--- src/rtl/tft_spi_monitor.sv ---
// Passive monitor for a TFT panel SPI link: deserialises bytes from the
// transmitter and decodes CASET/PASET/RAMWR traffic into pixel writes.
module tft_spi_monitor #(
  parameter int X_MAX = 319,
  parameter int Y_MAX = 479
) (
  input  logic        clk,
  input  logic        rst,
  input  logic        tft_clk,
  input  logic        tft_mosi,
  input  logic        tft_dc,
  input  logic        tft_cs,
  output logic        byte_valid,
  output logic [7:0]  byte_data,
  output logic        byte_dc,
  output logic        pixel_valid,
  output logic [8:0]  pixel_x,
  output logic [8:0]  pixel_y,
  output logic [15:0] pixel_color,
  output logic        in_ramwr
);

  typedef enum logic [1:0] {IDLE, CASET, PASET, RAMWR} state_t;

  localparam logic [8:0] XE_RST = 9'(X_MAX);
  localparam logic [8:0] YE_RST = 9'(Y_MAX);

  logic [1:0]  clk_sync_q, clk_sync_d, mosi_sync_q, mosi_sync_d;
  logic [1:0]  dc_sync_q, dc_sync_d, cs_sync_q, cs_sync_d;
  logic        clk_prev_q, clk_prev_d;
  logic [7:0]  shift_q, shift_d;
  logic [2:0]  bit_cnt_q, bit_cnt_d;
  logic        done_q, done_d, done_dc_q, done_dc_d;
  logic        byte_valid_q, byte_valid_d, byte_dc_q, byte_dc_d;
  logic [7:0]  byte_data_q, byte_data_d;
  state_t      state_q, state_d;
  logic [1:0]  param_idx_q, param_idx_d;
  logic        hi_flag_q, hi_flag_d;
  logic [7:0]  color_hi_q, color_hi_d;
  logic [8:0]  xs_q, xs_d, xe_q, xe_d, ys_q, ys_d, ye_q, ye_d;
  logic [8:0]  x_q, x_d, y_q, y_d;
  logic        pixel_valid_q, pixel_valid_d, in_ramwr_q, in_ramwr_d;
  logic [8:0]  pixel_x_q, pixel_x_d, pixel_y_q, pixel_y_d;
  logic [15:0] pixel_color_q, pixel_color_d;

  always_comb begin
    clk_sync_d    = {clk_sync_q[0], tft_clk};
    mosi_sync_d   = {mosi_sync_q[0], tft_mosi};
    dc_sync_d     = {dc_sync_q[0], tft_dc};
    cs_sync_d     = {cs_sync_q[0], tft_cs};
    clk_prev_d    = clk_sync_q[1];
    shift_d       = shift_q;
    bit_cnt_d     = bit_cnt_q;
    done_d        = 1'b0;
    done_dc_d     = done_dc_q;
    byte_valid_d  = 1'b0;
    byte_data_d   = byte_data_q;
    byte_dc_d     = byte_dc_q;
    state_d       = state_q;
    param_idx_d   = param_idx_q;
    hi_flag_d     = hi_flag_q;
    color_hi_d    = color_hi_q;
    xs_d          = xs_q;
    xe_d          = xe_q;
    ys_d          = ys_q;
    ye_d          = ye_q;
    x_d           = x_q;
    y_d           = y_q;
    pixel_valid_d = 1'b0;
    pixel_x_d     = pixel_x_q;
    pixel_y_d     = pixel_y_q;
    pixel_color_d = pixel_color_q;

    // Deselect drops any partial byte; a completed byte still goes out via done_q.
    if (cs_sync_q[1]) begin
      bit_cnt_d = 3'd0;
    end else if (clk_sync_q[1] && !clk_prev_q) begin
      shift_d   = {shift_q[6:0], mosi_sync_q[1]};
      bit_cnt_d = bit_cnt_q + 3'd1;
      if (bit_cnt_q == 3'd7) begin
        done_d    = 1'b1;
        done_dc_d = dc_sync_q[1];
      end
    end

    if (done_q) begin
      byte_valid_d = 1'b1;
      byte_data_d  = shift_q;
      byte_dc_d    = done_dc_q;
    end

    if (byte_valid_q) begin
      if (!byte_dc_q) begin
        param_idx_d = 2'd0;
        hi_flag_d   = 1'b0;
        case (byte_data_q)
          8'h2A:   state_d = CASET;
          8'h2B:   state_d = PASET;
          8'h2C: begin
            state_d = RAMWR;
            x_d     = xs_q;
            y_d     = ys_q;
          end
          default: state_d = IDLE;
        endcase
      end else begin
        case (state_q)
          CASET, PASET: begin
            param_idx_d = param_idx_q + 2'd1;
            case (param_idx_q)
              2'd0: if (state_q == CASET) xs_d[8] = byte_data_q[0];
                    else ys_d[8] = byte_data_q[0];
              2'd1: if (state_q == CASET) xs_d[7:0] = byte_data_q;
                    else ys_d[7:0] = byte_data_q;
              2'd2: if (state_q == CASET) xe_d[8] = byte_data_q[0];
                    else ye_d[8] = byte_data_q[0];
              default: begin
                if (state_q == CASET) xe_d[7:0] = byte_data_q;
                else ye_d[7:0] = byte_data_q;
                state_d = IDLE;
              end
            endcase
          end
          RAMWR: begin
            if (!hi_flag_q) begin
              color_hi_d = byte_data_q;
              hi_flag_d  = 1'b1;
            end else begin
              hi_flag_d     = 1'b0;
              pixel_valid_d = 1'b1;
              pixel_x_d     = x_q;
              pixel_y_d     = y_q;
              pixel_color_d = {color_hi_q, byte_data_q};
              // Raster scan inside the window, wrapping back to its top-left corner.
              if (x_q >= xe_q) begin
                x_d = xs_q;
                y_d = (y_q >= ye_q) ? ys_q : y_q + 9'd1;
              end else begin
                x_d = x_q + 9'd1;
              end
            end
          end
          default: ;
        endcase
      end
    end

    in_ramwr_d = (state_d == RAMWR);
  end

  always_ff @(posedge clk) begin
    if (!rst) begin
      clk_sync_q    <= '0;
      mosi_sync_q   <= '0;
      dc_sync_q     <= '0;
      cs_sync_q     <= '0;
      clk_prev_q    <= 1'b0;
      shift_q       <= '0;
      bit_cnt_q     <= '0;
      done_q        <= 1'b0;
      done_dc_q     <= 1'b0;
      byte_valid_q  <= 1'b0;
      byte_data_q   <= '0;
      byte_dc_q     <= 1'b0;
      state_q       <= IDLE;
      param_idx_q   <= '0;
      hi_flag_q     <= 1'b0;
      color_hi_q    <= '0;
      xs_q          <= '0;
      xe_q          <= XE_RST;
      ys_q          <= '0;
      ye_q          <= YE_RST;
      x_q           <= '0;
      y_q           <= '0;
      pixel_valid_q <= 1'b0;
      pixel_x_q     <= '0;
      pixel_y_q     <= '0;
      pixel_color_q <= '0;
      in_ramwr_q    <= 1'b0;
    end else begin
      clk_sync_q    <= clk_sync_d;
      mosi_sync_q   <= mosi_sync_d;
      dc_sync_q     <= dc_sync_d;
      cs_sync_q     <= cs_sync_d;
      clk_prev_q    <= clk_prev_d;
      shift_q       <= shift_d;
      bit_cnt_q     <= bit_cnt_d;
      done_q        <= done_d;
      done_dc_q     <= done_dc_d;
      byte_valid_q  <= byte_valid_d;
      byte_data_q   <= byte_data_d;
      byte_dc_q     <= byte_dc_d;
      state_q       <= state_d;
      param_idx_q   <= param_idx_d;
      hi_flag_q     <= hi_flag_d;
      color_hi_q    <= color_hi_d;
      xs_q          <= xs_d;
      xe_q          <= xe_d;
      ys_q          <= ys_d;
      ye_q          <= ye_d;
      x_q           <= x_d;
      y_q           <= y_d;
      pixel_valid_q <= pixel_valid_d;
      pixel_x_q     <= pixel_x_d;
      pixel_y_q     <= pixel_y_d;
      pixel_color_q <= pixel_color_d;
      in_ramwr_q    <= in_ramwr_d;
    end
  end

  assign byte_valid  = byte_valid_q;
  assign byte_data   = byte_data_q;
  assign byte_dc     = byte_dc_q;
  assign pixel_valid = pixel_valid_q;
  assign pixel_x     = pixel_x_q;
  assign pixel_y     = pixel_y_q;
  assign pixel_color = pixel_color_q;
  assign in_ramwr    = in_ramwr_q;

endmodule

--- config.mk ---
export PLATFORM = ihp-sg13g2
export DESIGN_NAME = tft_spi_monitor
export DESIGN_NICKNAME = d
export VERILOG_FILES = /design/src/rtl/tft_spi_monitor.sv
export SDC_FILE = /design/constraint.sdc
export NUM_CORES = 1
export LEC_CHECK = 0
export BUFFER_PORTS_ARGS = -buffer_cell sg13g2_buf_1
export CAP_MARGIN = 20
export CORE_ASPECT_RATIO = 0.7
export CORE_MARGIN = 20
export CORE_UTILIZATION = 66
export CTS_BUF_LIST = sg13g2_buf_8
export DETAILED_ROUTE_END_ITERATION = 8
export GPL_ROUTABILITY_DRIVEN = 0
export PLACE_DENSITY = 0.86
export REMOVE_ABC_BUFFERS = 1
export SETUP_SLACK_MARGIN = 0.05
export SYNTH_ARGS = -nofsm -noshare
export SYNTH_HDL_FRONTEND = slang
export SYNTH_SLANG_ARGS = --single-unit
--- constraint.sdc ---
create_clock -name clk -period 3.54 [get_ports clk]
set_clock_uncertainty 0.15 [all_clocks]
set_input_delay 0.708 -clock clk [delete_from_list [all_inputs] [get_ports clk]]
set_output_delay 0.708 -clock clk [all_outputs]
set_load 0.01 [all_outputs]
--- ihp-sg13g2_excerpts/config.mk ---
# Excerpt of ihp-sg13g2/config.mk
# A value set with ?= is a default, which the design's own settings replace.
export DONT_USE_CELLS += \
sg13g2_lgcp_1 \
sg13g2_sighold \
sg13g2_slgcp_1 \
sg13g2_dfrbp_2
export IO_PLACER_V ?= Metal2
export IO_PLACER_H ?= Metal3
export MIN_ROUTING_LAYER    ?= Metal2
export MAX_ROUTING_LAYER    ?= Metal5
--- ihp-sg13g2_excerpts/tech.lef ---
# Excerpt of ihp-sg13g2/lef/sg13g2_tech.lef
LAYER Metal2
  TYPE ROUTING ;
  DIRECTION VERTICAL ;
  PITCH 0.48 ;
  WIDTH 0.20 ;
END Metal2
LAYER Metal3
  TYPE ROUTING ;
  DIRECTION HORIZONTAL ;
  PITCH 0.42 ;
  WIDTH 0.20 ;
END Metal3
LAYER Metal4
  TYPE ROUTING ;
  DIRECTION VERTICAL ;
  PITCH 0.48 ;
  WIDTH 0.20 ;
END Metal4
LAYER Metal5
  TYPE ROUTING ;
  DIRECTION HORIZONTAL ;
  PITCH 0.42 ;
  WIDTH 0.20 ;
END Metal5
# Excerpt of ihp-sg13g2/lef/sg13g2_stdcell.lef
SITE CoreSite
  CLASS CORE ;
  SIZE 0.48 BY 3.78 ;
END CoreSite
--- ihp-sg13g2_excerpts/setRC.tcl ---
# Excerpt of ihp-sg13g2/setRC.tcl
# kohm/um and pF/um, for estimates until the routed wires are extracted.
set_layer_rc -layer Metal2 -resistance 2.53519E-03 -capacitance 1.69121E-04
set_layer_rc -layer Metal3 -resistance 1.54329E-03 -capacitance 1.82832E-04
set_layer_rc -layer Metal4 -resistance 6.31424E-04 -capacitance 1.66454E-04
set_layer_rc -layer Metal5 -resistance 6.84051E-04 -capacitance 8.57431E-05
set_wire_rc -signal -resistance 2.07259E-03 -capacitance 1.73072E-04
set_wire_rc -clock -resistance 2.48603E-03 -capacitance 1.44812E-04
--- ihp-sg13g2_excerpts/cells.lib ---
/* An excerpt, not the whole library; the values are those that the flow read. Cells: for some kinds
   of gate, the type with the most total area after synthesis (run 1). It also covers part of the
   worst setup path after layout (run 1). Some of that path's arcs have their delay table, in full.
   Everything else is left out. */
/* ihp-sg13g2/lib/sg13g2_stdcell_typ_1p20V_25C.lib */
library (sg13g2_stdcell_typ_1p20V_25C) {
  delay_model : table_lookup;
  capacitive_load_unit (1,pf);
  leakage_power_unit : "1pW";
  time_unit : "1ns";
  voltage_unit : "1V";
  input_threshold_pct_fall : 50;
  input_threshold_pct_rise : 50;
  nom_temperature : 25;
  nom_voltage : 1.2;
  output_threshold_pct_fall : 50;
  output_threshold_pct_rise : 50;
  slew_lower_threshold_pct_fall : 20;
  slew_lower_threshold_pct_rise : 20;
  slew_upper_threshold_pct_fall : 80;
  slew_upper_threshold_pct_rise : 80;
  operating_conditions (sg13g2_stdcell_typ_1p20V_25C) {
    process : 1;
    temperature : 25;
    voltage : 1.2;
  }
  lu_table_template (TIMING_DELAY_7x7ds1) {
    variable_1 : input_net_transition;
    variable_2 : total_output_net_capacitance;
  }
  cell (sg13g2_a21oi_1) {
    area : 9.072;
    cell_leakage_power : 114.477;
    pin (Y) {
      direction : "output";
      function : "!((A1*A2)+B1)";
      max_capacitance : 0.3;
    }
    pin (A1) {
      direction : "input";
      capacitance : 0.00301392;
      rise_capacitance : 0.00298592;
      fall_capacitance : 0.00304192;
    }
    pin (A2) {
      direction : "input";
      capacitance : 0.00304949;
      rise_capacitance : 0.00309582;
      fall_capacitance : 0.00300316;
    }
    pin (B1) {
      direction : "input";
      capacitance : 0.00287829;
      rise_capacitance : 0.0029488;
      fall_capacitance : 0.00280779;
    }
  }
  cell (sg13g2_and2_1) {
    area : 9.072;
    cell_leakage_power : 137.61;
    pin (X) {
      direction : "output";
      function : "(A*B)";
      max_capacitance : 0.3;
    }
    pin (A) {
      direction : "input";
      capacitance : 0.00254256;
      rise_capacitance : 0.00254437;
      fall_capacitance : 0.00254074;
    }
    pin (B) {
      direction : "input";
      capacitance : 0.00253612;
      rise_capacitance : 0.0025895;
      fall_capacitance : 0.00248274;
    }
  }
  cell (sg13g2_dfrbpq_1) {
    area : 48.9888;
    cell_leakage_power : 510.516;
    pin (Q) {
      direction : "output";
      function : "IQ";
      max_capacitance : 0.3;
      timing () {
        related_pin : "CLK";
        timing_sense : non_unate;
        timing_type : rising_edge;
        cell_rise (TIMING_DELAY_7x7ds1) {
          index_1 ("0.0186, 0.0966, 0.174, 0.3294, 0.6408, 1.263, 2.5074");
          index_2 ("0.001, 0.0234, 0.039, 0.0648, 0.108, 0.18, 0.3");
          values ( \
            "0.156312, 0.221556, 0.264872, 0.336742, 0.456284, 0.655461, 0.98727", \
            "0.193883, 0.259702, 0.303134, 0.374646, 0.494267, 0.693571, 1.02603", \
            "0.219552, 0.28525, 0.328671, 0.400172, 0.519756, 0.718981, 1.05283", \
            "0.258003, 0.323679, 0.367198, 0.438686, 0.558207, 0.75734, 1.0894", \
            "0.313349, 0.378983, 0.422406, 0.494019, 0.613563, 0.812697, 1.14462", \
            "0.389671, 0.455303, 0.498808, 0.570266, 0.689911, 0.889149, 1.22102", \
            "0.492522, 0.55849, 0.601935, 0.673454, 0.793027, 0.992345, 1.32417" \
          );
        }
      }
    }
    pin (CLK) {
      direction : "input";
      capacitance : 0.00276968;
      rise_capacitance : 0.00296935;
      fall_capacitance : 0.00253673;
    }
    pin (D) {
      direction : "input";
      capacitance : 0.00141962;
      rise_capacitance : 0.00140953;
      fall_capacitance : 0.00142972;
    }
    pin (RESET_B) {
      direction : "input";
      capacitance : 0.00508666;
      rise_capacitance : 0.00509659;
      fall_capacitance : 0.00507838;
    }
    ff (IQ,IQN) {
      clear : "RESET_B'";
      clocked_on : "CLK";
      next_state : "D";
    }
  }
  cell (sg13g2_mux2_1) {
    area : 18.144;
    cell_leakage_power : 246.339;
    pin (X) {
      direction : "output";
      function : "(!S*A0)+(S*A1)";
      max_capacitance : 0.3;
    }
    pin (A0) {
      direction : "input";
      capacitance : 0.00278055;
      rise_capacitance : 0.00282301;
      fall_capacitance : 0.00273808;
    }
    pin (A1) {
      direction : "input";
      capacitance : 0.00288461;
      rise_capacitance : 0.0029269;
      fall_capacitance : 0.00284232;
    }
    pin (S) {
      direction : "input";
      capacitance : 0.00505031;
      rise_capacitance : 0.00509659;
      fall_capacitance : 0.00500403;
    }
  }
  cell (sg13g2_nand2_1) {
    area : 7.2576;
    cell_leakage_power : 81.2456;
    pin (Y) {
      direction : "output";
      function : "!(A*B)";
      max_capacitance : 0.3;
    }
    pin (A) {
      direction : "input";
      capacitance : 0.00288593;
      rise_capacitance : 0.00292764;
      fall_capacitance : 0.00284422;
    }
    pin (B) {
      direction : "input";
      capacitance : 0.00297812;
      rise_capacitance : 0.00309603;
      fall_capacitance : 0.0028602;
    }
  }
  cell (sg13g2_nand2b_1) {
    area : 9.072;
    pin (Y) {
      direction : "output";
      function : "!(!A_N*B)";
      max_capacitance : 0.3;
      timing () {
        related_pin : "A_N";
        timing_sense : positive_unate;
        timing_type : combinational;
        cell_fall (TIMING_DELAY_7x7ds1) {
          index_1 ("0.0186, 0.0966, 0.174, 0.3294, 0.6408, 1.263, 2.5074");
          index_2 ("0.001, 0.0234, 0.039, 0.0648, 0.108, 0.18, 0.3");
          values ( \
            "0.0626503, 0.158686, 0.222765, 0.32854, 0.505194, 0.799829, 1.29049", \
            "0.0948581, 0.191487, 0.25572, 0.361616, 0.538731, 0.83314, 1.32399", \
            "0.11484, 0.211766, 0.276001, 0.381948, 0.558875, 0.853438, 1.34449", \
            "0.142651, 0.240671, 0.305152, 0.411212, 0.588038, 0.882696, 1.37386", \
            "0.179495, 0.280579, 0.34457, 0.450354, 0.627321, 0.922105, 1.41301", \
            "0.224471, 0.333789, 0.397423, 0.502937, 0.67897, 0.973889, 1.46451", \
            "0.27708, 0.403655, 0.467955, 0.573956, 0.750569, 1.04411, 1.53455" \
          );
        }
      }
    }
    pin (A_N) {
      direction : "input";
      capacitance : 0.00224218;
      rise_capacitance : 0.0022721;
      fall_capacitance : 0.00221226;
    }
    pin (B) {
      direction : "input";
      capacitance : 0.00302537;
      rise_capacitance : 0.00314371;
      fall_capacitance : 0.00290704;
    }
  }
}
Yosys cells after proc, flatten, opt, wreduce, memory -nomap -nowiden
Cells that the tools add are included.

storage, ports and cells
  register bits = 135
  input port bits = 6
  output and inout bits = 46
  logic and storage cells = 106

operators by class
  add/subtract/negate cells = 4
  order comparisons = 2
  eq/ne operators = 14
  muxes and demuxes = 24
  bitwise logic cells = 6
  reduce and logical (&&, ||, !) cells = 25

operators with widths
  kind                                                   count
  2-to-1 mux 9 bit                                       11
  AND reduction 5 bit                                    9
  equality test 8 x 6 -> 1 bit, second input constant    3
  adder 9 x 1 -> 9 bit, second input constant            2
  greater-or-equal comparator 9 bit                      2
  AND reduction 4 bit                                    4
  2-to-1 mux 2 bit                                       6
  equality test 2 bit, second input constant             4
  inequality test 2 x 1 -> 1 bit, second input constant  4
  2-to-1 mux 1 bit                                       6
  NOT 1 bit                                              6
  one-hot mux 2 bit (3 select lines)                     1
  AND reduction 2 bit                                    3
  OR reduction 3 bit                                     2
  equality test 2 x 1 -> 1 bit, second input constant    2
  OR reduction 2 bit                                     2
  adder 3 x 1 -> 3 bit, second input constant            1
  equality test 3 bit, second input constant             1
  AND reduction 3 bit                                    1
  adder 2 x 1 -> 2 bit, second input constant            1
  zero test 2 bit                                        1
  nonzero test 2 bit                                     1
  logical AND 1 bit                                      1
  zero test 1 bit                                        1

Depth between registers and ports, before layout
Gate-level depths: netlist (run 1).

  depth in word-level cells = 7
  gate-level depth with buffers = 10
  gate-level depth less buffers = 7

Worst setup path after synthesis (run 1)
Ideal clock, no wire load.

  kind = in2reg
  start point = in rst
  end point = reg clk_sync_q[1]
  setup time = 0.117 ns
  arrival = 1.369 ns
  data required time = 3.273 ns
  slack = 1.904 ns
  stages on the path = 5
  buffers on the path = 4
  cell sequence = buf_1 -> buf_1 -> buf_1 -> buf_1 -> and2_1

RTL lines
  element                 line  RTL
  start: declaration      8     input logic rst,
  end signal: assignment  181   clk_sync_q <= clk_sync_d;
  end: declaration        28    logic [1:0] clk_sync_q, clk_sync_d, mosi_sync_q, mosi_sync_d;

No word-level cell between the ends.

Worst setup path in the final report (run 1)
  start point = reg byte_dc_q (netlist: byte_dc)
  end point = reg y_q[3]

on the way
  cells in the longest elaborated chain, start to end = 2
  elaborated cells on any way between the ends = 6
  classes of those cells = eq/ne (3); mux (1); reduce/logical (2)

ends and longest elaborated chain
  element                                                                                line  RTL
  start: declaration                                                                     34    logic byte_valid_q, byte_valid_d, byte_dc_q, byte_dc_d;
  start signal: assignment                                                               192   byte_dc_q <= byte_dc_d;
  inequality test 2 x 1 -> 1 bit (no line) / nonzero test 2 bit (equally long branches)  n/a
  AND reduction 5 bit (no line)                                                          n/a
  end signal: assignment                                                                 202   y_q <= y_d;
  end: declaration                                                                       41    logic [8:0] x_q, x_d, y_q, y_d;

Several ways; a longest one is shown, not always the timed one.
A chain may end at the register's enable or synchronous reset.

Cells and area after synthesis (run 1), for the excerpt's cell types
cells by type
  library cell      count  total area (µm²)
  dfrbpq_1          135    6613.5
  nand2_1           97     704.0
  a21oi_1           74     671.3
  mux2_1            32     580.6
  nand2b_1          59     535.2
  and2_1            58     526.2
  other types (36)  291    2955.2
  total             746    12586.1

Cell delays on the worst setup path of the routed design (run 1)
With extracted wires. A load is pins plus wire; the timer also models wire resistance, so a delay can differ from the table's value at that load.

launch
  kind = reg2reg
  clock arrival at the launching flip-flop = 0.2940 ns

arc by arc
  library cell  pins      transitions   input wire delay (ns)  input slew (ns)  fanout  load capacitance (pF)  cell delay (ns)
  dfrbpq_1      CLK -> Q  rise -> rise  0.0000                 0.0228           5       0.0245                 0.2266
  buf_1         A -> X    rise -> rise  0.0002                 0.1054           8       0.0439                 0.2086
  and2_1        A -> X    rise -> rise  0.0004                 0.1837           1       0.0061                 0.1376
  a21o_2        B1 -> X   rise -> rise  0.0001                 0.0424           3       0.0239                 0.1028
  nand3b_1      C -> Y    rise -> fall  0.0008                 0.0663           7       0.0359                 0.2895
  nand2b_1      A_N -> Y  fall -> fall  0.0006                 0.3185           5       0.0228                 0.2357
  buf_1         A -> X    fall -> fall  0.0001                 0.1425           5       0.0265                 0.1614
  nor4_2        A -> Y    fall -> rise  0.0006                 0.0890           1       0.0068                 0.1688
  or4_1         B -> X    rise -> rise  0.0001                 0.1257           1       0.0042                 0.1285

end of the path
  arrival = 1.9562 ns
  data required time = 3.5704 ns
  slack = 1.6142 ns

==> metrics.sh, run 1 <==
FINAL_REPORT_SETUP_VIOLATION_COUNT=0
STARTPOINT_TYPE='flop'
GR-TOTAL-OVERFLOW=0
ANT_NETS=0
CLOCK_LATENCY_AT_THE_LATER_PIN_OF_THE_WORST_SKEW_PAIR_NS=0.30
VIAS=5795
CTS.REPAIR_TIMING.SETUP_BUFFER_COUNT=0
DRV_FANOUT=1
CRITICAL_PATH_REQUIRED_NS=3.57
OUTCOME='complete, but fails checks'
NUM_CTS_BUFFERS=49
CRIT_PATH_MAX_FANOUT=8
MIN-DELAY-PATH-CLASS='flop to flop'
GRT_UTIL_ALL_LAYERS=0.103
AREAGROWTHSYNTHTOFINISH_PCT=17.6
TIMING.FINAL.MAX_SLEW_VIOLATIONS=0
PLACEMENT.IO_BUFFERS=51
DETAILED_PLACE.AREA_SQ_UM=13600
DRC=0
PLACE_HPWL_MICRONS=17800
TIMING_WORST_SLEW_PIN_VALUE_NS=0.401
DIE_HEIGHT_MICRONS=156
GRT_MAX_DEGREE=17
ROUTEDWLPERCELL_MICRONS=24.8
PEAKVDDDROP_V=0.00540
TIMING.SLEW.HEADROOM=0.840
WORST-R2R-CELL-COUNT=8
TIMING_WORST_SETUP_PATH_TYPE='flop to flop'
ROUTED_WIRELENGTH_MICRONS=24300
FINAL_LAYOUT_SIZE_SUFFIX_GT1_FRAC=0.0695
FINALINSTANCEAREA_SQ_UM=14800
VIOLATIONS='max-fanout violations'
SYNTH.YOSYS.SEQ_AREA_SHARE=0.525
POWER_DENSITY_nW_PER_UM2=245
SYNTH_SEQ_CELLS=135
CLKTRANSATPATHREGS_NS=0.02
N_DIODES=0
FP-ROW-COUNT=29
INITIAL_UTILIZATION=0.697
POST_DRT_VIA_CELL_RATIO=5.92
COREAREA_SQ_UM=18000
DRTITER0DRC=385
GRT_FIRST_PASS_WIRELENGTH_MICRONS=38200
PERIOD_UTILIZATION=0.544
CTS_SINKS=135
POWER_LEAKAGE_nW=300
IOS=52
CLOCK_TREE.BUFFER_DEPTH=3
CTS_HOLD_BUFFERS=0
DIE_W_MICRONS=205
YOSYS_WARNINGS=1
CLOCK_TREE.ROOT_CELL='sg13g2_buf_8'
CAP_VIOL_MAX_COUNT=0
CTS_REPAIR_RESIZES=0
SYNTH_CELL_TYPES=42
POST-ROUTE-MIN-PERIOD_NS=1.93
SETUP_TOTAL_NEGATIVE_SLACK_NS=0
SYNTHESIS.AREA_PER_INSTANCE_SQ_UM=16.9
FINAL_NETS=980
TRITONCTS_CLOCK_TREE='done'
DIE_AREA_SQ_UM=31900
MAX_FREQ_MHz=519
FIRST_GLOBAL_VIAS=5686
CRIT_PATH_END_KIND='flop'
FRACTION_OF_METAL4_TRACKS_USED_BY_GLOBAL_ROUTING=0.00522
RSZ0062_AT_GRT='no'
POSTSYNTHCELLCOUNT=746
SYN-CELL-AREA_SQ_UM=12600
USE_METAL2=0.258
ARRIVAL_NS=1.96
HOLD_PATH_DEPTH=1
TAP_CELLS=0
ANTENNA_FOUND_INITIAL=0
H-TREE-DEPTH=5
LAYER_CARRYING_THE_MOST_GLOBAL_ROUTE_USAGE='Metal2'
DRT_FIRST_PASS_ITERS=5
FINALHOLDVIOLATIONS=0
ROUTING_USAGE_ON_METAL3=0.162
## worst paths after layout
kind	end	startpoint	slack, ns
worst min-delay path	dc_sync_q[1]	dc_sync_q[0]	0.11
worst max register to register	y_q[3]	byte_dc	1.61
worst max-delay path	y_q[3]	byte_dc	1.61
worst min register to register	dc_sync_q[1]	dc_sync_q[0]	0.11
## per-stage QoR
stage	power [mW]	utilization	hold slack, ns	worst slack (ns)	instances
after global placement	2.11	0.754	0.101	1.64	923
final	3.62	0.820	0.110	1.61	979
after global routing	3.70	0.820	0.127	1.55	979
after floorplan	2.09	-	0.0986	1.60	813
after detailed placement	2.11	0.754	0.102	1.57	923
after CTS	3.62	0.820	0.110	1.65	979
## cell families (layout without fill, tap and decap cells)
family | count (synthesis) | after routing | synth area share
flops | 135 | 135 | 0.525
buf+inv | 80 | 179 | 0.0656
xor+xnor | 6 | 6 | 0.00692
simple gates | 354 | 354 | 0.249
compound gates | 137 | 137 | 0.104
mux | 33 | 33 | 0.0477
other cells | 1 | 135 | 0.000577
## area by class of cell
| cell class | count | area, sq um |
|---|---|---|
| flip-flops and latches | 135 | 6610 |
| multi-input cells | 530 | 5140 |
| fillers | 662 | 3250 |
| clock buffers | 49 | 1160 |
| tie cells | 135 | 980 |
| repair buffers | 110 | 798 |
| inverters | 13 | 72.6 |
| clock inverters | 7 | 38.1 |
## Yosys cell counts (all sizes together)
master    n  area, sq um
a22oi    11          119
a221oi    5         72.6
nand3b    7         88.9
o21ai    41          372
and4      4         59.9
nand3    32          290
mux2     33          601
tiehi     1         7.26
nor2     42          327
nand2    98          715
xor2      4         58.1
or3       1         14.5
nor2b    10         94.3
inv      13         72.6
nor4      3         54.4
nand2b   60          550
or4       1         14.5
buf      67          753
nor3     18          178
or2       2         18.1
and3      6         76.2
nand4    12          131
dfrbpq  135         6610
a21oi    75          686
and2     58          526
xnor2     2         29.0
a21o      5         65.3
## report_power, final
part | switching (mW) | total, mW | internal, mW
logic | 0.0381 | 0.0467 | 0.00845
clock network | 0.508 | 1.52 | 1.02
registers | 0.00155 | 2.05 | 2.05
## critical path, cell delays in order (launching register included)
cell and delay [ns]:
sg13g2_dfrbpq_1 0.23, sg13g2_buf_1 0.21, sg13g2_and2_1 0.14, sg13g2_a21o_2 0.10
sg13g2_nand3b_1 0.29, sg13g2_nand2b_1 0.24, sg13g2_buf_1 0.16, sg13g2_nor4_2 0.17
sg13g2_or4_1 0.13
## layer usage
layer	wire length (microns)	up-vias
Metal4	1280	11
Metal2	12400	2590
Metal1	-	2937
Metal5	92	-
Metal3	10600	257
## placed cells by master (no fill, tap or decap), drive strengths merged, types with 2 or more instances in the layout
master,instances
dfrbpq,135
a22oi,11
nand2b,60
o21ai,41
tiehi,135
a21oi,75
nand4,12
or2,2
nor4,3
and3,6
nand3,32
inv,20
xnor2,2
buf,159
and2,58
xor2,4
nor3,18
nor2b,10
and4,4
nor2,42
nand3b,7
a221oi,5
nand2,98
mux2,33
a21o,5
## registers in the layout, indices dropped and copies added (netlist names), 2 cells and up
| register | flops |
|---|---|
| param_idx_q | 2 |
| bit_cnt_q | 3 |
| pixel_x | 9 |
| y_q | 9 |
| byte_data | 8 |
| x_q | 9 |
| mosi_sync_q | 2 |
| xe_q | 9 |
| ye_q | 9 |
| dc_sync_q | 2 |
| cs_sync_q | 2 |
| pixel_y | 9 |
| xs_q | 9 |
| clk_sync_q | 2 |
| color_hi_q | 8 |
| pixel_color | 16 |
| shift_q | 8 |
| ys_q | 9 |
| state_q | 2 |
Note: power is estimated with default switching activity, not from simulation.
==> inputs of run 2 (changes only) <==
Settings changed: CORE_UTILIZATION 66 to 61, PLACE_DENSITY 0.86 to 0.8.
Clock period 3.54 ns to 2 ns, I/O delays scaled along.
==> metrics.sh, run 2 (synthesized netlist as in run 1, its figures left out) <==
DETAILED_PLACE.AREA_SQ_UM=13700
CTS_REPAIR_RESIZES=0
TIMING_WORST_SETUP_PATH_TYPE='flop to flop'
PEAKVDDDROP_V=0.0159
AREA_OF_COMBINATIONAL_CELLS_WITH_MULTIPLE_INPUTS_SQ_UM=5140
SETUP.REG_TO_REG.WORST_SLACK_NS=0.26
FP-ROW-COUNT=31
DIE_AREA_SQ_UM=33900
PERIOD_UTILIZATION=0.870
DRV_FANOUT=1
ANT_NETS=0
CRITICAL_PATH_REQUIRED_NS=2.02
FIN_CELLS=989
SETUP_TOTAL_NEGATIVE_SLACK_NS=0
DR_WL_METAL3_MICRONS=10500
VIOLATIONS='max-fanout violations'
DIE_HEIGHT_MICRONS=160
UTILIZATION=0.741
MAX_FREQ_MHz=575
DIE_W_MICRONS=212
DRTITER0DRC=303
GRT_MAX_DEGREE=17
WORST-R2R-CELL-COUNT=8
VIAS=5676
TAP_CELLS=0
HP-START='tft_mosi'
ANTENNA_FOUND_INITIAL=0
CTS.REPAIR_TIMING.SETUP_BUFFER_COUNT=0
COMMONEST_CELLS_AFTER_ROUTING_FILL_AND_TAPS_ASIDE='135 x sg13g2_dfrbpq_1, 135 x sg13g2_tiehi, 117 x sg13g2_buf_1'
ROUTING_USAGE_ON_METAL3=0.151
USE_METAL2=0.237
CRIT_PATH_END_KIND='flop'
OUTCOME='complete, but fails checks'
FLIP_FLOP_COUNT_OF_THE_LARGEST_REGISTER_AFTER_LAYOUT=16
CTS_SINKS=135
CRIT_PATH_MAX_FANOUT=8
ROUTED_WIRELENGTH_MICRONS=23600
DPL.CELL_COUNT=933
GR-TOTAL-OVERFLOW=0
FINAL_REPORT_SETUP_VIOLATION_COUNT=0
TIMING.FINAL.MAX_SLEW_VIOLATIONS=0
FIRST_GLOBAL_VIAS=5735
GRT_UTIL_ALL_LAYERS=0.0948
TIMING_WORST_SLEW_PIN_VALUE_NS=0.401
FRACTION_OF_METAL4_TRACKS_USED_BY_GLOBAL_ROUTING=0.000524
POST_DRT_VIA_CELL_RATIO=5.74
DRT_FIRST_PASS_ITERS=4
CTS_HOLD_BUFFERS=0
N_DIODES=0
FINAL_NETS=990
H-TREE-DEPTH=5
REGAREA_SQ_UM=6610
LAYER_CARRYING_THE_MOST_GLOBAL_ROUTE_USAGE='Metal2'
METAL4_LENGTH_MICRONS=728
RSZ0062_AT_GRT='no'
POST-ROUTE-MIN-PERIOD_NS=1.74
INITIAL_UTILIZATION=0.627
HOLD_PATH_DEPTH=2
REGTOREGENDPOINT='y_q[0]'
CLOCK_TREE.ROOT_CELL='sg13g2_buf_8'
POWER_LEAKAGE_nW=404
STARTPOINT_TYPE='flop'
FINALINSTANCEAREA_SQ_UM=14900
PLACEMENT.IO_BUFFERS=51
NUM_CTS_BUFFERS=49
TIMING.SLEW.HEADROOM=0.840
MIN-DELAY-PATH-CLASS='primary input to flop'
CAP_VIOL_MAX_COUNT=0
GRT_FIRST_PASS_WIRELENGTH_MICRONS=37700
CLOCK_TREE.BUFFER_DEPTH=3
REGTOREGSTARTPOINT='x_q[1]'
POWER_DENSITY_nW_PER_UM2=430
PLACE_HPWL_MICRONS=17600
AREAGROWTHSYNTHTOFINISH_PCT=18.2
ROUTEDLENGTHMETAL2_MICRONS=12400
DRC=0
ARRIVAL_NS=1.76
CLOCK_LATENCY_AT_THE_LATER_PIN_OF_THE_WORST_SKEW_PAIR_NS=0.30
TRITONCTS_CLOCK_TREE='done'
HOLD_PATH_END='mosi_sync_q[0]'
FILLCELLCOUNT=907
FINALHOLDVIOLATIONS=0
CLKTRANSATPATHREGS_NS=0.02
IOS=52
COREAREA_SQ_UM=20100
ROUTEDWLPERCELL_MICRONS=23.9
FINAL_LAYOUT_SIZE_SUFFIX_GT1_FRAC=0.0718
==> run 2: worst max-delay path by stage <==
| stage | to | slack, ns | start |
|---|---|---|---|
| 6_report | y_q[0] | 0.26 | x_q[1] |
| 5_1_grt | y_q[4] | 0.16 | y_q[3] |
| 4_1_cts | y_q[0] | 0.29 | x_q[1] |
| 3_5_place_dp | y_q[0] | 0.30 | x_q[1] |
| 3_3_place_gp | y_q[8] | 0.38 | byte_dc |
| 2_1_floorplan | pixel_x[0] | 0.06 | byte_dc |
==> run 2: worst max-delay path, stage by stage (launching register included) <==
cell	delay, ns
sg13g2_dfrbpq_1	0.24
sg13g2_nand2b_1	0.13
sg13g2_a221oi_1	0.17
sg13g2_a221oi_1	0.16
sg13g2_nor3_2	0.25
sg13g2_nor2_2	0.14
sg13g2_buf_1	0.15
sg13g2_mux2_1	0.15
sg13g2_nand3_1	0.07
==> run 2: power breakdown <==
| group | switching (mW) | internal [mW] | total, mW |
|---|---|---|---|
| sequential | 0.00249 | 3.62 | 3.63 |
| clock | 0.887 | 1.80 | 2.69 |
| combinational | 0.0685 | 0.0174 | 0.0859 |
==> run 2: per-stage QoR <==
step	total power [mW]	hold WS (ns)	setup WS (ns)
floorplan	3.70	0.0986	0.0629
global placement	3.73	0.101	0.382
detailed placement	3.73	0.101	0.304
CTS	6.41	0.0787	0.285
global route	6.56	0.0795	0.157
finish	6.40	0.101	0.261
==> run 2: cell type report <==
type	count	share of cell area
repair buffers	120	0.0589
inverters	13	0.00488
clock inverters	7	0.00256
tie cells	135	0.0659
multi-input cells	530	0.346
flip-flops and latches	135	0.445
clock buffers	49	0.0777
==> run 2: layer usage <==
layer	share of wire	up-vias
Metal1	-	2957
Metal2	0.52	2552
Metal3	0.45	165
Metal4	0.031	2
Metal5	0.000085	-
==> inputs of run 3 (changes only) <==
Settings changed: CORE_UTILIZATION 61 to 66, PLACE_DENSITY 0.8 to 0.86, SLEW_MARGIN set to 20.
Clock period 2 ns to 2.2 ns, I/O delays scaled along.
==> metrics.sh, run 3 (synthesized netlist as in run 1, its figures left out) <==
FLIP_FLOP_COUNT_OF_THE_LARGEST_REGISTER_AFTER_LAYOUT=16
WORST-R2R-CELL-COUNT=8
NUM_CTS_BUFFERS=49
SETUP_TOTAL_NEGATIVE_SLACK_NS=0
P_CLK_FRAC=0.419
FP-ROW-COUNT=29
CTS_REPAIR_RESIZES=0
UTILIZATION=0.823
GRT_FIRST_PASS_WIRELENGTH_MICRONS=39000
PERIOD_UTILIZATION=0.862
DIE_HEIGHT_MICRONS=156
FILLCELLCOUNT=707
POST_DRT_VIA_CELL_RATIO=5.88
POST-ROUTE-MIN-PERIOD_NS=1.90
RSZ0062_AT_GRT='no'
CLKTRANSATPATHREGS_NS=0.02
H-TREE-DEPTH=5
CLOCK_TREE.BUFFER_DEPTH=3
DRTITER0DRC=469
DRV_FANOUT=1
FIRST_GLOBAL_VIAS=5949
STARTPOINT_TYPE='flop'
REGTOREGENDPOINT='y_q[8]'
ROUTED_WIRELENGTH_MICRONS=24400
TIMING.FINAL.MAX_SLEW_VIOLATIONS=0
DIE_AREA_SQ_UM=31900
INTERNAL_POWER_mW=4.95
CAP_VIOL_MAX_COUNT=0
OUTCOME='complete, but fails checks'
GR-TOTAL-OVERFLOW=0
TIMING.CRITICAL_PATH.TO='y_q[8]'
DRT_FIRST_PASS_ITERS=5
INITIAL_UTILIZATION=0.697
TOTALPOWERFINAL_mW=5.81
TIMING_WORST_SLEW_PIN_VALUE_NS=0.342
FINAL_REPORT_SETUP_VIOLATION_COUNT=0
CRIT_PATH_END_KIND='flop'
GRT_UTIL_ALL_LAYERS=0.104
TAP_CELLS=0
MIN-DELAY-PATH-CLASS='flop to flop'
TIMING.SLEW.HEADROOM=0.863
POWER_LEAKAGE_nW=291
CRIT_PATH_START='x_q[6]'
TIMING_WORST_SETUP_PATH_TYPE='flop to flop'
DRC=0
FINAL_LAYOUT_SIZE_SUFFIX_GT1_FRAC=0.0711
ROUTEDWLPERCELL_MICRONS=24.8
CRIT_PATH_MAX_INCR_DELAY_NS=0.32
FINAL_NETS=986
ANT_NETS=0
GRT_MAX_DEGREE=17
CTS_SINKS=135
DIE_W_MICRONS=205
POWER_DENSITY_nW_PER_UM2=392
CTS_HOLD_BUFFERS=0
P_SW_FRAC=0.149
CTS.REPAIR_TIMING.SETUP_BUFFER_COUNT=0
ARRIVAL_NS=1.89
SHARE_OF_POWER_BURNED_IN_REGISTERS=0.567
CRIT_PATH_CELL_TRACE='nand2b_1, a21oi_1, a221oi_1, nand3b_1, nor2_2, buf_1, o21ai_1, nor3_1'
FINALHOLDVIOLATIONS=0
SETUP.REG_TO_REG.WORST_SLACK_NS=0.30
NET-SWITCHING-POWER_mW=0.867
CLOCK_TREE.ROOT_CELL='sg13g2_buf_8'
CRITICAL_PATH_REQUIRED_NS=2.19
VIAS=5791
IOS=52
CLOCK_LATENCY_AT_THE_LATER_PIN_OF_THE_WORST_SKEW_PAIR_NS=0.30
CRIT_SLOWEST_CELL='sg13g2_nand3b_1'
N_DIODES=0
TRITONCTS_CLOCK_TREE='done'
ANTENNA_FOUND_INITIAL=0
PEAKVDDDROP_V=0.00636
COREAREA_SQ_UM=18000
PLACE_HPWL_MICRONS=17600
CRIT_PATH_MAX_FANOUT=7
PORTION_OF_TOTAL_POWER_ATTRIBUTED_TO_COMBINATIONAL_LOGIC=0.014
PLACEMENT.IO_BUFFERS=51
COMMONEST_CELLS_AFTER_ROUTING_FILL_AND_TAPS_ASIDE='135 x sg13g2_dfrbpq_1, 135 x sg13g2_tiehi, 114 x sg13g2_buf_1'
REGTOREGSTARTPOINT='x_q[6]'
MAX_FREQ_MHz=527
AREAGROWTHSYNTHTOFINISH_PCT=17.9
VIOLATIONS='max-fanout violations'
run 3: cell count changes in the layout (fill, tap and decap cells not counted), sizes merged:
cell / previous run / this run
buf: 169 / 165
run 3: per-stage QoR:
stage	hold WS (ns)	instance area (sq um)	worst slack (ns)	std cells
floorplan	0.0986	12800	0.263	813
global placement	0.101	13700	0.459	929
detailed placement	0.102	13700	0.380	929
CTS	0.109	14800	0.337	985
global route	0.124	14800	0.136	985
finish	0.108	14800	0.304	985
run 3: final cells by class:
cell class                      count  area [sq um]  share of cell area
Tie cell                          135           980              0.0660
Inverter                           13          72.6             0.00489
Multi-Input combinational cell    530          5140               0.346
Sequential cell                   135          6610               0.445
Timing Repair Buffer              116           846              0.0570
Clock buffer                       49          1160              0.0779
Clock inverter                      7          38.1             0.00257
run 3: how the worst min path moves through the flow:
stage                                to  cells after the start           from  slack [ns]
after global routing       cs_sync_q[1]                      1   cs_sync_q[0]        0.12
after CTS                  cs_sync_q[1]                      1   cs_sync_q[0]        0.11
after floorplan           clk_sync_q[1]                      1  clk_sync_q[0]         0.1
after detailed placement   cs_sync_q[1]                      1   cs_sync_q[0]        0.10
final                      cs_sync_q[1]                      1   cs_sync_q[0]        0.11
after global placement     dc_sync_q[1]                      1   dc_sync_q[0]        0.10
run 3: power groups by stage:
stage          clock, mW  combinational, mW  sequential [mW]
6_report            2.44             0.0785             3.30
3_5_place_dp           0             0.0708             3.32
3_3_place_gp           0             0.0686             3.32
2_1_floorplan          0             0.0380             3.32
5_1_grt             2.56             0.0889             3.30
4_1_cts             2.44             0.0714             3.30
run 3: worst max-delay path: cells and delay by family (launching register included):
| family | cells | cell delay [ns] |
|---|---|---|
| simple gates | 4 | 0.78 |
| compound gates | 3 | 0.36 |
| flops | 1 | 0.25 |
| buf+inv | 1 | 0.20 |
run 3: metal layers:
| metal | vias up | global-route usage | wire length, microns |
|---|---|---|---|
| Metal1 | 2954 | - | - |
| Metal2 | 2624 | 0.265 | 12800 |
| Metal3 | 211 | 0.160 | 10600 |
| Metal4 | 2 | 0.00339 | 1070 |
| Metal5 | - | 0 | 8 |
